### src/rtl/divmmc_spi_port_pkg.sv
// Shared constants for the DivMMC SPI port: default port addresses, SPI FSM
// state encodings and the idle card-select pattern.
package divmmc_spi_port_pkg;

  localparam logic [7:0] PORT_DATA_DEF = 8'hEB;
  localparam logic [7:0] PORT_CS_DEF   = 8'hE7;
  localparam logic [1:0] SD_CS_IDLE    = 2'b11;

  localparam logic [1:0] ST_IDLE = 2'd0;
  localparam logic [1:0] ST_LOW  = 2'd1;
  localparam logic [1:0] ST_HIGH = 2'd2;

  // Strobe is a real port access only when IORQ is low outside an M1 cycle.
  function automatic logic is_io_access(input logic iorq_n, input logic m1_n,
                                        input logic rd_n, input logic wr_n);
    return !iorq_n && m1_n && (!rd_n || !wr_n);
  endfunction

endpackage

### src/rtl/divmmc_spi_port_shift8.sv
// 8-bit SPI mode-0 master, MSB first, SCLK half-period of SPI_DIV clocks.
//  state   | meaning
//  ST_IDLE | waiting for start; sclk low, mosi high
//  ST_LOW  | sclk low half of a bit; mosi holds current bit
//  ST_HIGH | sclk high half of a bit; miso already sampled
module spi_shift8
  import divmmc_spi_port_pkg::*;
#(
  parameter int SPI_DIV = 1
) (
  input  logic       clk,
  input  logic       rst_n,
  input  logic       start,
  input  logic [7:0] tx,
  output logic [7:0] rx,
  output logic       busy,
  output logic       sclk,
  output logic       mosi,
  input  logic       miso
);

  localparam int DIV_W = (SPI_DIV > 1) ? $clog2(SPI_DIV) : 1;
  localparam logic [DIV_W-1:0] DIV_LAST = DIV_W'(SPI_DIV - 1);

  logic [1:0]       state;
  logic [DIV_W-1:0] div_cnt;
  logic [2:0]       bit_cnt;
  logic [7:0]       tx_sh;
  logic [7:0]       rx_sh;

  // The shifter MSB is the bit on the wire; the line idles high between bytes.
  assign mosi = busy ? tx_sh[7] : 1'b1;

  always_ff @(posedge clk) begin
    if (!rst_n) begin
      state   <= ST_IDLE;
      div_cnt <= '0;
      bit_cnt <= '0;
      tx_sh   <= 8'hFF;
      rx_sh   <= 8'hFF;
      rx      <= 8'hFF;
      busy    <= 1'b0;
      sclk    <= 1'b0;
    end else begin
      case (state)
        ST_IDLE: begin
          sclk <= 1'b0;
          if (start) begin
            tx_sh   <= tx;
            bit_cnt <= '0;
            div_cnt <= '0;
            busy    <= 1'b1;
            state   <= ST_LOW;
          end
        end
        ST_LOW: begin
          if (div_cnt == DIV_LAST) begin
            div_cnt <= '0;
            sclk    <= 1'b1;
            rx_sh   <= {rx_sh[6:0], miso};
            state   <= ST_HIGH;
          end else begin
            div_cnt <= div_cnt + 1'b1;
          end
        end
        ST_HIGH: begin
          if (div_cnt == DIV_LAST) begin
            div_cnt <= '0;
            sclk    <= 1'b0;
            if (bit_cnt == 3'd7) begin
              rx    <= rx_sh;
              busy  <= 1'b0;
              tx_sh <= 8'hFF;
              state <= ST_IDLE;
            end else begin
              bit_cnt <= bit_cnt + 1'b1;
              tx_sh   <= {tx_sh[6:0], 1'b1};
              state   <= ST_LOW;
            end
          end else begin
            div_cnt <= div_cnt + 1'b1;
          end
        end
        default: begin
          state <= ST_IDLE;
          busy  <= 1'b0;
          sclk  <= 1'b0;
        end
      endcase
    end
  end

endmodule

### src/rtl/divmmc_spi_port.sv
// DivMMC SD-card port responder: Z80 bus sync and decode, card-select register,
// read-back drive, and the SPI byte engine toward the socket.
module divmmc_spi_port
  import divmmc_spi_port_pkg::*;
#(
  parameter logic [7:0] PORT_DATA = PORT_DATA_DEF,
  parameter logic [7:0] PORT_CS   = PORT_CS_DEF,
  parameter int         SPI_DIV   = 1
) (
  input  logic       clk,
  input  logic       rst_n,
  input  logic [7:0] a,
  input  logic       iorq_n,
  input  logic       m1_n,
  input  logic       rd_n,
  input  logic       wr_n,
  input  logic [7:0] din,
  output logic [7:0] dout,
  output logic       oe,
  output logic [1:0] sd_cs_n,
  output logic       sd_sclk,
  output logic       sd_mosi,
  input  logic       sd_miso,
  output logic       busy
);

  logic [1:0] iorq_sy, m1_sy, rd_sy, wr_sy;
  logic       active, active_q, commit;
  logic [7:0] a_q, din_q;
  logic       wr_q;
  logic       start;
  logic [7:0] tx_byte;
  logic [7:0] rx_byte;

  always_ff @(posedge clk) begin
    if (!rst_n) begin
      iorq_sy <= 2'b11;
      m1_sy   <= 2'b11;
      rd_sy   <= 2'b11;
      wr_sy   <= 2'b11;
    end else begin
      iorq_sy <= {iorq_sy[0], iorq_n};
      m1_sy   <= {m1_sy[0], m1_n};
      rd_sy   <= {rd_sy[0], rd_n};
      wr_sy   <= {wr_sy[0], wr_n};
    end
  end

  assign active = is_io_access(iorq_sy[1], m1_sy[1], rd_sy[1], wr_sy[1]);
  // Act once the strobe is over so address/data have been captured stable.
  assign commit = active_q && !active;

  always_ff @(posedge clk) begin
    if (!rst_n) begin
      active_q <= 1'b0;
      a_q      <= '0;
      din_q    <= '0;
      wr_q     <= 1'b0;
      sd_cs_n  <= SD_CS_IDLE;
    end else begin
      active_q <= active;
      if (active) begin
        a_q   <= a;
        din_q <= din;
        wr_q  <= !wr_sy[1];
      end
      if (commit && wr_q && (a_q == PORT_CS))
        sd_cs_n <= din_q[1:0];
    end
  end

  assign start   = commit && (a_q == PORT_DATA);
  assign tx_byte = wr_q ? din_q : 8'hFF;

  assign oe   = !iorq_n && !rd_n && m1_n && (a == PORT_DATA);
  assign dout = rx_byte;

  spi_shift8 #(.SPI_DIV(SPI_DIV)) u_spi (
    .clk   (clk),
    .rst_n (rst_n),
    .start (start),
    .tx    (tx_byte),
    .rx    (rx_byte),
    .busy  (busy),
    .sclk  (sd_sclk),
    .mosi  (sd_mosi),
    .miso  (sd_miso)
  );

endmodule

### config.mk
export PLATFORM = asap7
export DESIGN_NAME = divmmc_spi_port
export DESIGN_NICKNAME = d
export VERILOG_FILES = /design/src/rtl/divmmc_spi_port_pkg.sv /design/src/rtl/divmmc_spi_port_shift8.sv /design/src/rtl/divmmc_spi_port.sv
export SDC_FILE = /design/constraint.sdc
export NUM_CORES = 1
export LEC_CHECK = 0
export ABC_AREA = 1
export BUFFER_PORTS_ARGS = -buffer_cell BUFx4_ASAP7_75t_R
export CORE_MARGIN = 1
export CORE_UTILIZATION = 35
export CORNER = BC
export DETAILED_ROUTE_END_ITERATION = 12
export PLACE_DENSITY = 0.63
export RECOVER_POWER = 50
export SYNTH_ARGS = -nofsm -noshare
export SYNTH_HDL_FRONTEND = slang
export SYNTH_SLANG_ARGS = --single-unit
### constraint.sdc
# times in ps, capacitances in fF
create_clock -name clk -period 270 [get_ports clk]
set_input_delay 13.5 -clock clk [delete_from_list [all_inputs] [get_ports clk]]
set_output_delay 13.5 -clock clk [all_outputs]
set_load 5 [all_outputs]
; ---- After elaboration in Yosys (flattened, before gate mapping)
; Cells that the tools add are included.
[word_totals]
output_inout_bits = 14
regBits = 60
inputBits = 23
[op_classes]
reduce_logical = 28
mux = 25
addsub = 2
n_bitwise = 2
n_eq_ne = 11
[op_table]
columns = cell, n
row1 = $mux 8, 4
row2 = $eq 8x8->1 const B, 3
row3 = $pmux 8 s2, 1
row4 = $logic_and 1x1->1, 9
row5 = $mux 1, 9
row6 = $mux 3, 3
row7 = $reduce_and 3->1, 3
row8 = $ne 2x2->1 const B, 4
row9 = $reduce_and 4->1, 2
row10 = $logic_not 1->1, 6
row11 = $mux 2, 3
row12 = $pmux 2 s3, 1
row13 = $pmux 3 s2, 1
row14 = $reduce_and 2->1, 3
row15 = $pmux 1 s2, 2
row16 = $reduce_bool 2->1, 2
row17 = $add 3x1->3 const B, 1
row18 = $eq 3x3->1 const B, 1
row19 = $pmux 1 s3, 1
row20 = $eq 2x1->1 const B, 1
row21 = $eq 2x2->1 const B, 1
row22 = $logic_not 2->1, 1
row23 = $ne 2x1->1 const B, 1
row24 = $not 1->1, 2
row25 = other kinds (3), 3

; ---- Longest topological paths before layout
; Gate-level depths: netlist of the first run.
[depth]
depth_word = 8
mapped_depth = 8
ltp_nobuf = 8

; ---- By module
; From an unflattened synthesis of the first run, not the netlist that was laid out.
[unflattened]
hier_cells = 283
hier_area_um2 = 38.958
[by_module_without_submodules]
columns = module, area_each_um2, seq_area_each_um2, cells_each, instances
row1 = spi_shift8, 21.797, 9.040, 161, 1
row2 = divmmc_spi_port, 17.161, 8.165, 122, 1

; ---- Worst setup path before layout of the first run
; Ideal clock, no wire load.
[synth_timing]
kind = flip-flop to flip-flop
start = reg u_spi.state[1]
end = reg u_spi.tx_sh[1]
period_less_slack_ps = 156.4
slack_ps = 113.6
arrival_ps = 141.0
path_stages_with_launch = 7
required_ps = 254.6
setup_ps = 15.4
cell_sequence = DFFHQNx1 -> INVx3 -> NAND2x2 -> NOR2x2 -> AOI21x1 -> AOI21x1 -> NAND2x1
[synth_between]
elab_chain_len = 3
elab_cells_between_ends = 7
classes_between = eq/ne (3) / mux (1) / reduce/logical (3)
[synth_lines]
columns = item, line_no
row1 = "start, declared", divmmc_spi_port_shift8.sv:25  ; logic [1:0] state;
row2 = "start signal, assigned", divmmc_spi_port_shift8.sv:36  ; state <= ST_IDLE;
row3 = "start signal, assigned", divmmc_spi_port_shift8.sv:53  ; state <= ST_LOW;
row4 = "start signal, assigned", divmmc_spi_port_shift8.sv:61  ; state <= ST_HIGH;
row5 = $eq 2x2->1 or $logic_not 2->1 (tied branches), divmmc_spi_port_shift8.sv:45  ; case (state)
row6 = $ne 2x2->1 (no line) or $reduce_bool 2->1 (tied branches), -
row7 = $reduce_and 3->1 (no line), -
row8 = "end signal, assigned", divmmc_spi_port_shift8.sv:49  ; tx_sh <= tx;
row9 = "end signal, assigned", divmmc_spi_port_shift8.sv:77  ; tx_sh <= {tx_sh[6:0], 1'b1};
row10 = "end, declared", divmmc_spi_port_shift8.sv:28  ; logic [7:0] tx_sh;
; Parallel ways exist; a longest one is shown, timed or not.
; A chain may end at the register's enable or synchronous reset.

; ---- Worst setup path after layout of the first run
[layout_timing]
start = reg iorq_sy[1]
end = reg u_spi.tx_sh[0]
[layout_between]
elab_chain_len = 8
[layout_lines]
columns = item, line_no
row1 = "start, declared", divmmc_spi_port.sv:27  ; logic [1:0] iorq_sy, m1_sy, rd_sy, wr_sy;
row2 = "start signal, assigned", divmmc_spi_port.sv:42  ; iorq_sy <= {iorq_sy[0], iorq_n};
row3 = $logic_not 1->1, divmmc_spi_port_pkg.sv:16  ; return !iorq_n && m1_n && (!rd_n || !wr_n);
row4 = $logic_and 1x1->1 (2 in series), divmmc_spi_port_pkg.sv:16
row5 = $logic_not 1->1, divmmc_spi_port.sv:51  ; assign commit = active_q && !active;
row6 = $logic_and 1x1->1, divmmc_spi_port.sv:51
row7 = $logic_and 1x1->1, divmmc_spi_port.sv:72  ; assign start = commit && (a_q == PORT_DATA);
row8 = $ne 2x2->1 (no line), -
row9 = $reduce_and 3->1 (no line), -
; Every way passes these cells.

==> results of run 1 <==
final cells by class:
cell class,count,area (um^2)
Tap cell,76,2.22
Inverter,41,1.95
Sequential cell,59,17.2
Timing Repair Buffer,67,5.92
Multi-Input combinational cell,176,17.7
Clock inverter,1,0.0729
Clock buffer,14,2.03
Fill cell,545,59.3
what timing repair did:
action                    CTS  global route
gates resized for setup     0             0
hold buffers               29             0
hold endpoints to repair   26             0
sequential cells by signal, indices dropped and copies added (netlist names), 2 cells and up:
| register | count |
|---|---|
| iorq_sy | 2 |
| a_q | 8 |
| u_spi.rx | 8 |
| u_spi.tx_sh | 8 |
| sd_cs_n | 2 |
| u_spi.bit_cnt | 3 |
| rd_sy | 2 |
| wr_sy | 2 |
| din_q | 8 |
| u_spi.state | 2 |
| m1_sy | 2 |
| u_spi.rx_sh | 8 |
synth_stat cells (all sizes together), types with 2 or more instances:
library cell / instances
AND2: 6
AND3: 10
AO21: 42
AOI21: 24
BUF: 10
DFFHQN: 59
INV: 41
NAND2: 43
NAND3: 2
NOR2: 17
OA21: 4
OA211: 13
OAI21: 5
OR2: 3
OR4: 3
how the worst min path moves through the flow:
stage,startpoint,to,slack [ps],cells past startpoint
3_5_place_dp,wr_sy[0],wr_sy[1],31,1
5_1_grt,din[5],din_q[5],0.8,3
6_report,din[6],din_q[6],4,3
2_1_floorplan,iorq_n,iorq_sy[0],14,2
3_3_place_gp,wr_sy[0],wr_sy[1],30,1
4_1_cts,a[7],a_q[7],3,3
stage by stage:
stage          instance area (um^2)  utilization [%]
6_report                       47.1             44.3
5_1_grt                        47.1             44.3
4_1_cts                        47.4             44.5
3_5_place_dp                   43.1             40.6
3_3_place_gp                   43.1             40.6
2_1_floorplan                  37.9                -
cells by family after synthesis:
| group | count (synthesis) |
|---|---|
| buffers and inverters | 51 |
| AO/OA/AOI/OAI | 88 |
| AND/OR/NAND/NOR | 87 |
| XOR/XNOR | 1 |
| flip-flops | 59 |
metal layers:
layer	up-vias	share of wire [%]	global-route usage [%]
M1	1070	-	-
M2	1288	44	12.1
M3	83	45	10.0
M4	34	5.4	1.61
M5	0	5.9	2.89
M6	0	0	0
M7	-	0	0
placed cells by master (no fill, tap or decap), drive strengths merged:
cell type and count:
OAI21 5, OA21 4, AND5 1, DFFHQN 59
BUF 81, OA211 13, AND4 1, AO21 42
AND3 10, NOR2 17, INV 42, OR2 3
AND2 6, NAND2 43, AOI21 24, NOR3 1
NAND3 2, XOR2 1, OR4 3
worst max-delay path: stages (launching register included):
cell                  delay [ps]
DFFHQNx1_ASAP7_75t_R          37
INVx1_ASAP7_75t_R             12
NOR2x2_ASAP7_75t_R            11
NAND2x1_ASAP7_75t_R           51
NAND2x1_ASAP7_75t_R           14
OAI21x1_ASAP7_75t_R           30
AOI21x1_ASAP7_75t_R           12
OAI21x1_ASAP7_75t_R           11
power breakdown:
| group | switching [W] | internal [W] | leakage (nW) |
|---|---|---|---|
| Clock | 0.000125 | 0.000194 | 1.81 |
| Sequential | 0.00000308 | 0.000331 | 8.41 |
| Combinational | 0.0000195 | 0.0000283 | 20.1 |
==> flow_summary.html, run 1 <==
<table>
<tr><th>Metric</th><th>Value</th></tr>
<tr><th colspan="2">Outcome</th></tr>
<tr><td>Status</td><td>completed</td></tr>
<tr><th colspan="2">Timing</th></tr>
<tr><td>Number of endpoints with negative hold slack in the final report</td><td>0</td></tr>
<tr><td>Fmax</td><td>about 5200 MHz</td></tr>
<tr><td>Final count of negative-setup-slack endpoints</td><td>0</td></tr>
<tr><td>Crit path time final</td><td>a little under 200 ps</td></tr>
<tr><td>Hold Worst Slack</td><td>between 4 and 5 ps</td></tr>
<tr><td>Total Negative Setup Slacks</td><td>0 ps</td></tr>
<tr><td>Max-slew headroom at the worst pin</td><td>approximately two thirds</td></tr>
<tr><td>Slew @ Worst Pin</td><td>106 ps</td></tr>
<tr><td>Layout Skew</td><td>3.12 ps</td></tr>
<tr><td>Period utilisation layout</td><td>between 70% and 80%</td></tr>
<tr><td>Worst setup margin</td><td>roughly 76 ps</td></tr>
<tr><td>Max-slew violation total from the final report</td><td>0</td></tr>
<tr><td>RSZ-0062 raised after global routing</td><td>no</td></tr>
<tr><th colspan="2">Layout</th></tr>
<tr><td>Area Overhead vs Synth</td><td>24.5%</td></tr>
<tr><td>Final std cells w/o fill</td><td>around 430</td></tr>
<tr><td>Layout cell share with drive strength beyond 1</td><td>34.6%</td></tr>
<tr><td>Number of diodes added for antenna fixing</td><td>0</td></tr>
<tr><td>Fin nets</td><td>~380</td></tr>
<tr><th colspan="2">Synthesis</th></tr>
<tr><td>Area leader, netlist</td><td>DFFHQNx1_ASAP7_75t_R</td></tr>
<tr><td>Post-synthesis cell count</td><td>around 290</td></tr>
<tr><td>Main combinational cell family by area after synthesis</td><td>compound AO/OA/AOI/OAI gates</td></tr>
<tr><td>Primary flip-flop cell chosen by synthesis mapping</td><td>DFFHQNx1_ASAP7_75t_R</td></tr>
<tr><td>Post-synthesis adder-cell area fraction</td><td>0%</td></tr>
<tr><td>Area share of the leading cell type in the synthesized netlist</td><td>45.4%</td></tr>
<tr><td>Share of the synthesized netlist area taken by xor and xnor gates</td><td>0.424%</td></tr>
<tr><td>Complex-gate fraction of the synthesized area</td><td>23.7%</td></tr>
<tr><td>Share of synthesized area occupied by flip-flops and latches</td><td>between 40 and 50%</td></tr>
<tr><td>Proportion of synthesized flip-flops having asynchronous set or reset</td><td>0%</td></tr>
<tr><td>Post-synthesis instance area</td><td>37.9 um^2</td></tr>
<tr><td>Count of warnings emitted by yosys</td><td>1</td></tr>
<tr><td>Leading post-synthesis cells by cell area</td><td>DFFHQNx1_ASAP7_75t_R, AO21x1_ASAP7_75t_R, NAND2x1_ASAP7_75t_R, AOI21x1_ASAP7_75t_R, OA211x2_ASAP7_75t_R</td></tr>
<tr><td>Mean instance size in the synthesized netlist</td><td>about 0.13 um^2</td></tr>
<tr><td>Synth Net Count</td><td>around 310</td></tr>
<tr><td>#FFs+latches synth</td><td>59</td></tr>
<tr><td>Post-synthesis cell type count</td><td>28</td></tr>
<tr><td>Post-synthesis share of cell area spent on and, or, nand and nor gates</td><td>roughly 23%</td></tr>
<tr><th colspan="2">Worst setup path</th></tr>
<tr><td>Worst Setup SP</td><td>iorq_sy[1]</td></tr>
<tr><td>Category of the critical setup timing path</td><td>reg -&gt; reg</td></tr>
<tr><td>Critical register-to-register path endpoint</td><td>u_spi.tx_sh[0]</td></tr>
<tr><td>Data required time at the worst endpoint</td><td>302 ps</td></tr>
<tr><td>Sort of element at the end of the critical path</td><td>flip-flop</td></tr>
<tr><td>Critical Path Source Type</td><td>flip-flop</td></tr>
<tr><td>Worst r2r src</td><td>iorq_sy[1]</td></tr>
<tr><td>End point of the critical path</td><td>u_spi.tx_sh[0]</td></tr>
<tr><td>Flop-to-flop setup slack</td><td>~76 ps</td></tr>
<tr><td>Critical path fanouts, max</td><td>17</td></tr>
<tr><td>Critical path data arrival time</td><td>approximately 230 ps</td></tr>
<tr><td>Worst-case reg-to-reg path depth</td><td>7</td></tr>
<tr><th colspan="2">Global route</th></tr>
<tr><td>Vias in the first global route</td><td>around 2,500</td></tr>
<tr><td>Largest net degree at the start of global routing</td><td>31</td></tr>
<tr><td>Wire length of the first global-routing pass</td><td>between 1000 and 1500 um</td></tr>
<tr><td>All-layer global routing usage</td><td>~5.4%</td></tr>
<tr><td>Total overflow reported by the global router</td><td>0</td></tr>
<tr><th colspan="2">Placement</th></tr>
<tr><td>HPWL after DPL</td><td>447 um</td></tr>
<tr><td>Placed cells</td><td>390</td></tr>
<tr><td>Placer congestion estimate</td><td>0.534</td></tr>
<tr><td>Port-buffer cells</td><td>36</td></tr>
<tr><td>Pre-CTS worst setup slack</td><td>around 80 ps</td></tr>
<tr><th colspan="2">Detailed routing</th></tr>
<tr><td>Starting DRT DRC Count</td><td>between 50 and 60</td></tr>
<tr><td>Vias</td><td>roughly 2,500</td></tr>
<tr><td>Length of the first detailed-routing pass in iterations</td><td>3</td></tr>
<tr><td>Vias per std cell</td><td>5.70</td></tr>
<tr><td>Routed wirelength normalized by instance count</td><td>~1.4 um</td></tr>
<tr><td>Wire length on M2</td><td>275 um</td></tr>
<tr><td>M3 WL post-DR</td><td>279 um</td></tr>
<tr><td>Final wirelength</td><td>approximately 630 um</td></tr>
<tr><td>Post-route antenna net violation count</td><td>0</td></tr>
<tr><td>Detailed-route DRC error count</td><td>0</td></tr>
<tr><td>M4 routed WL</td><td>approximately 34 um</td></tr>
<tr><th colspan="2">Job</th></tr>
<tr><td>Max-cap viol count</td><td>0</td></tr>
<tr><th colspan="2">Power</th></tr>
<tr><td>Total power</td><td>roughly 0.0007 W</td></tr>
<tr><td>Power density cells</td><td>around 15,000 nW/um^2</td></tr>
<tr><td>Peak supply drop</td><td>just under 6000 uV</td></tr>
<tr><td>Static leakage power</td><td>around 30 nW</td></tr>
<tr><th colspan="2">Clock tree</th></tr>
<tr><td>Clock root buffer</td><td>BUFx2_ASAP7_75t_R</td></tr>
<tr><td>H-tree depth</td><td>3</td></tr>
<tr><td>CTS Sinks</td><td>a little under 60</td></tr>
<tr><td>CTS tree</td><td>done</td></tr>
<tr><td>Clock insertion delay at the later pin of the skew report</td><td>about 45 ps</td></tr>
<tr><td>Maximum count of clock buffers along a single path</td><td>2</td></tr>
<tr><td>Buffers inserted during post-CTS setup optimization</td><td>0</td></tr>
<tr><td>Clock-pin transition on the worst setup and hold timing paths</td><td>23 ps</td></tr>
<tr><td>Clock buffer count from CTS</td><td>9</td></tr>
<tr><th colspan="2">Die</th></tr>
<tr><td>Row cnt</td><td>38</td></tr>
<tr><td>Placeable Area</td><td>~110 um^2</td></tr>
<tr><td>Ports placed on the boundary</td><td>37</td></tr>
<tr><td>Starting Density</td><td>about 36%</td></tr>
<tr><td>Horizontal extent of the die</td><td>around 12 um</td></tr>
<tr><td>DIE HEIGHT</td><td>12.4 um</td></tr>
<tr><td>Die area</td><td>between 150 and 200 um^2</td></tr>
<tr><th colspan="2">Hold path</th></tr>
<tr><td>Worst min path class</td><td>in -&gt; reg</td></tr>
</table>
(Power assumes the default switching activity.)
==> run 2: changes to the inputs <==
--- a/config.mk
+++ b/config.mk
@@ -5,7 +5,7 @@
 export SDC_FILE = /design/constraint.sdc
 export NUM_CORES = 1
 export LEC_CHECK = 0
-export ABC_AREA = 1
+export ABC_AREA = 0
 export BUFFER_PORTS_ARGS = -buffer_cell BUFx4_ASAP7_75t_R
 export CORE_MARGIN = 1
 export CORE_UTILIZATION = 35
==> constraint.sdc (replaced) <==
# times in ps, capacitances in fF
create_clock -name clk -period 190 [get_ports clk]
set_input_delay 9.5 -clock clk [delete_from_list [all_inputs] [get_ports clk]]
set_output_delay 9.5 -clock clk [all_outputs]
set_load 5 [all_outputs]
==> run 2 against run 1 <==
Effect of this change:
- routed wire length is 0.80% higher
- non-clock buffer count is 21 higher
- final area is 0.90% lower
- sequential power is 42% higher
- combinational power is 28% higher
- cell count is 2.1% higher
- die area is 3.0% lower
- highest routed layer unchanged
==> flow_summary.html, run 2 <==
<table>
<tr><th>Metric</th><th>Value</th></tr>
<tr><th colspan="2">Timing</th></tr>
<tr><td>Slew @ Worst Pin</td><td>75.9 ps (was 106 ps)</td></tr>
<tr><td>Hold Worst Slack</td><td>5.72 ps (was 4.06 ps)</td></tr>
<tr><td>RSZ-0062 raised after global routing</td><td>no (unchanged)</td></tr>
<tr><td>Fmax</td><td>5550 MHz (was 5160 MHz)</td></tr>
<tr><td>Crit path time final</td><td>180 ps (was 194 ps)</td></tr>
<tr><td>Total Negative Setup Slacks</td><td>0 ps (unchanged)</td></tr>
<tr><td>Layout Skew</td><td>3.49 ps (was 3.12 ps)</td></tr>
<tr><td>Max-slew violation total from the final report</td><td>0 (unchanged)</td></tr>
<tr><td>Max-slew headroom at the worst pin</td><td>76.3% (was 66.8%)</td></tr>
<tr><td>Number of endpoints with negative hold slack in the final report</td><td>0 (unchanged)</td></tr>
<tr><td>Period utilisation layout</td><td>94.9% (was 71.8%)</td></tr>
<tr><td>Final count of negative-setup-slack endpoints</td><td>0 (unchanged)</td></tr>
<tr><th colspan="2">Synthesis</th></tr>
<tr><td>Proportion of synthesized flip-flops having asynchronous set or reset</td><td>0% (unchanged)</td></tr>
<tr><td>Synth Net Count</td><td>304 (was 309)</td></tr>
<tr><td>Post-synth top cells</td><td>DFFHQNx1_ASAP7_75t_R, NAND2x1_ASAP7_75t_R, INVx1_ASAP7_75t_R, OA211x2_ASAP7_75t_R, AO21x1_ASAP7_75t_R (was DFFHQNx1_ASAP7_75t_R, AO21x1_ASAP7_75t_R, NAND2x1_ASAP7_75t_R, INVx1_ASAP7_75t_R, AOI21x1_ASAP7_75t_R)</td></tr>
<tr><td>Post-synthesis instance area</td><td>36.5 um^2 (was 37.9 um^2)</td></tr>
<tr><td>Leading post-synthesis cells by cell area</td><td>DFFHQNx1_ASAP7_75t_R, NAND2x1_ASAP7_75t_R, OA211x2_ASAP7_75t_R, AO21x1_ASAP7_75t_R, AND3x1_ASAP7_75t_R (was DFFHQNx1_ASAP7_75t_R, AO21x1_ASAP7_75t_R, NAND2x1_ASAP7_75t_R, AOI21x1_ASAP7_75t_R, OA211x2_ASAP7_75t_R)</td></tr>
<tr><td>Area share of the leading cell type in the synthesized netlist</td><td>47.1% (was 45.4%)</td></tr>
<tr><td>Mean instance size in the synthesized netlist</td><td>0.130 um^2 (was 0.132 um^2)</td></tr>
<tr><td>Area leader, netlist</td><td>DFFHQNx1_ASAP7_75t_R (unchanged)</td></tr>
<tr><td>Library cell with the highest instance count after synthesis</td><td>DFFHQNx1_ASAP7_75t_R (unchanged)</td></tr>
<tr><td>Primary flip-flop cell chosen by synthesis mapping</td><td>DFFHQNx1_ASAP7_75t_R (unchanged)</td></tr>
<tr><td>Post-synthesis cell type count</td><td>24 (was 28)</td></tr>
<tr><td>Post-synthesis cell count</td><td>281 (was 286)</td></tr>
<tr><td>Count of warnings emitted by yosys</td><td>1 (unchanged)</td></tr>
<tr><td>Share of synthesized area occupied by flip-flops and latches</td><td>47.1% (was 45.4%)</td></tr>
<tr><td>#FFs+latches synth</td><td>59 (unchanged)</td></tr>
<tr><th colspan="2">Clock tree</th></tr>
<tr><td>Clock root buffer</td><td>BUFx2_ASAP7_75t_R (unchanged)</td></tr>
<tr><td>H-tree depth</td><td>3 (unchanged)</td></tr>
<tr><td>Clock buffer count from CTS</td><td>9 (unchanged)</td></tr>
<tr><td>Maximum count of clock buffers along a single path</td><td>2 (unchanged)</td></tr>
<tr><td>Number of buffers inserted by hold repair at cts</td><td>39 (was 29)</td></tr>
<tr><td>Buffers inserted during post-CTS setup optimization</td><td>0 (unchanged)</td></tr>
<tr><td>CTS Sinks</td><td>59 (unchanged)</td></tr>
<tr><td>Clock insertion delay at the later pin of the skew report</td><td>44 ps (was 45 ps)</td></tr>
<tr><td>Clock-pin transition on the worst setup and hold timing paths</td><td>22 ps (was 23 ps)</td></tr>
<tr><td>CTS tree</td><td>done (unchanged)</td></tr>
<tr><td>Resized cells post-CTS</td><td>0 (unchanged)</td></tr>
<tr><th colspan="2">Job</th></tr>
<tr><td>Max-cap viol count</td><td>0 (unchanged)</td></tr>
<tr><th colspan="2">Die</th></tr>
<tr><td>Die area</td><td>149 um^2 (was 154 um^2)</td></tr>
<tr><td>Starting Density</td><td>36.0% (was 35.6%)</td></tr>
<tr><td>Row cnt</td><td>37 (was 38)</td></tr>
<tr><td>DIE HEIGHT</td><td>12.2 um (was 12.4 um)</td></tr>
<tr><td>Ports placed on the boundary</td><td>37 (unchanged)</td></tr>
<tr><td>Placeable Area</td><td>101 um^2 (was 106 um^2)</td></tr>
<tr><td>Horizontal extent of the die</td><td>12.2 um (was 12.4 um)</td></tr>
<tr><th colspan="2">Global route</th></tr>
<tr><td>Wire length of the first global-routing pass</td><td>1090 um (was 1070 um)</td></tr>
<tr><td>All-layer global routing usage</td><td>5.66% (was 5.40%)</td></tr>
<tr><td>Vias in the first global route</td><td>2,536 (was 2,479)</td></tr>
<tr><td>Total overflow reported by the global router</td><td>0 (unchanged)</td></tr>
<tr><td>Largest net degree at the start of global routing</td><td>33 (was 31)</td></tr>
<tr><th colspan="2">Detailed routing</th></tr>
<tr><td>Length of the first detailed-routing pass in iterations</td><td>2 (was 3)</td></tr>
<tr><td>Routed wirelength normalized by instance count</td><td>1.42 um (was 1.44 um)</td></tr>
<tr><td>Vias per std cell</td><td>5.75 (was 5.70)</td></tr>
<tr><td>Starting DRT DRC Count</td><td>73 (was 54)</td></tr>
<tr><td>Detailed-route DRC error count</td><td>0 (unchanged)</td></tr>
<tr><td>Final wirelength</td><td>631 um (was 626 um)</td></tr>
<tr><td>Post-route antenna net violation count</td><td>0 (unchanged)</td></tr>
<tr><td>Vias</td><td>2,548 (was 2,475)</td></tr>
<tr><th colspan="2">Power</th></tr>
<tr><td>Peak supply drop</td><td>4640 uV (was 5960 uV)</td></tr>
<tr><td>Power density cells</td><td>19,100 nW/um^2 (was 14,900 nW/um^2)</td></tr>
<tr><td>Static leakage power</td><td>31.6 nW (was 30.3 nW)</td></tr>
<tr><th colspan="2">Placement</th></tr>
<tr><td>Placer congestion estimate</td><td>0.520 (was 0.534)</td></tr>
<tr><td>HPWL after DPL</td><td>449 um (was 447 um)</td></tr>
<tr><td>Port-buffer cells</td><td>36 (unchanged)</td></tr>
<tr><td>Area of placed instances</td><td>42.3 um^2 (was 43.1 um^2)</td></tr>
<tr><th colspan="2">Layout</th></tr>
<tr><td>Layout cell share with drive strength beyond 1</td><td>39.3% (was 34.6%)</td></tr>
<tr><td>Most common library cell in the layout ignoring fill and taps</td><td>DFFHQNx1_ASAP7_75t_R (unchanged)</td></tr>
<tr><td>Area Overhead vs Synth</td><td>27.9% (was 24.5%)</td></tr>
<tr><td>Total of fill cells in the finished design</td><td>531 (was 545)</td></tr>
<tr><td>Commonest cells after routing, fill and taps aside</td><td>DFFHQNx1_ASAP7_75t_R, NAND2x1_ASAP7_75t_R, BUFx2_ASAP7_75t_R (was DFFHQNx1_ASAP7_75t_R, AO21x1_ASAP7_75t_R, NAND2x1_ASAP7_75t_R, BUFx2_ASAP7_75t_R)</td></tr>
<tr><td>Area of all placed cells without fillers</td><td>46.7 um^2 (was 47.1 um^2)</td></tr>
<tr><td>Fin nets</td><td>387 (was 377)</td></tr>
<tr><td>Number of diodes added for antenna fixing</td><td>0 (unchanged)</td></tr>
<tr><th colspan="2">Outcome</th></tr>
<tr><td>Status</td><td>completed (unchanged)</td></tr>
<tr><th colspan="2">Worst setup path</th></tr>
<tr><td>Critical Path Source Type</td><td>flip-flop (unchanged)</td></tr>
<tr><td>Critical path data arrival time</td><td>213 ps (was 226 ps)</td></tr>
<tr><td>Data required time at the worst endpoint</td><td>223 ps (was 302 ps)</td></tr>
<tr><td>Sort of element at the end of the critical path</td><td>flip-flop (unchanged)</td></tr>
<tr><td>Category of the critical setup timing path</td><td>reg -&gt; reg (unchanged)</td></tr>
<tr><td>Critical path fanouts, max</td><td>12 (was 17)</td></tr>
<tr><th colspan="2">Hold path</th></tr>
<tr><td>Worst min path class</td><td>in -&gt; reg (unchanged)</td></tr>
</table>
[run 2: critical path, stage by stage, from the launching register on]
cell and delay, ps:
DFFHQNx1_ASAP7_75t_R 45, NOR2x1_ASAP7_75t_R 11, OR3x2_ASAP7_75t_R 27, AO32x2_ASAP7_75t_R 38, BUFx3_ASAP7_75t_R 21, AND3x1_ASAP7_75t_R 13, AOI211x1_ASAP7_75t_R 11
[run 2: cells by family (layout without fill, tap and decap cells)]
| family | Yosys count | in the layout | share of synthesized area [%] |
|---|---|---|---|
| AOI/OAI and AO/OA | 53 | 53 | 15.6 |
| and+or+nand+nor | 122 | 122 | 30.0 |
| buffers and inverters | 47 | 135 | 7.23 |
| DFF | 59 | 59 | 47.1 |
[run 2: through the flow]
stage / worst slack [ps] / util [%] / total power [W] / cells
3_3_place_gp: 12.4 / 41.7 / 0.000538 / 388
5_1_grt: 4.32 / 46.0 / 0.000918 / 443
2_1_floorplan: 17.1 / - / 0.000517 / 281
4_1_cts: 11.5 / 46.1 / 0.000900 / 443
6_report: 9.77 / 46.0 / 0.000893 / 443
3_5_place_dp: 9.82 / 41.7 / 0.000538 / 388
[run 2: final timing paths]
kind	from	end	slack, ps	cells past startpoint
worst min-delay path	a[3]	a_q[3]	6	3
worst max register to register	wr_sy[1]	u_spi.bit_cnt[0]	10	6
worst min register to register	wr_sy[0]	wr_sy[1]	29	1
worst max-delay path	wr_sy[1]	u_spi.bit_cnt[0]	10	6
[run 2: cell type report]
cell class / instances / area (um^2) / share of cell area [%]
Clock buffer: 16 / 1.65 / 3.53
Timing Repair Buffer: 88 / 7.67 / 16.4
Sequential cell: 59 / 17.2 / 36.8
Inverter: 31 / 1.36 / 2.90
Multi-Input combinational cell: 175 / 16.7 / 35.7
Tap cell: 74 / 2.16 / 4.62
[run 2: power by group]
part | internal, W | switching, W
combinational | 0.0000377 | 0.0000234
clock | 0.000195 | 0.000162
sequential | 0.000471 | 0.00000403
[run 2: metal layers]
metal  global-route usage (%)  vias to the layer above  wire (um)
M6                          0                        0          0
M2                       12.3                     1336        274
M3                       10.4                       88        288
M7                          0                        -          0
M1                          -                     1098          -
M5                       2.52                        0         27
M4                       2.67                       26         40
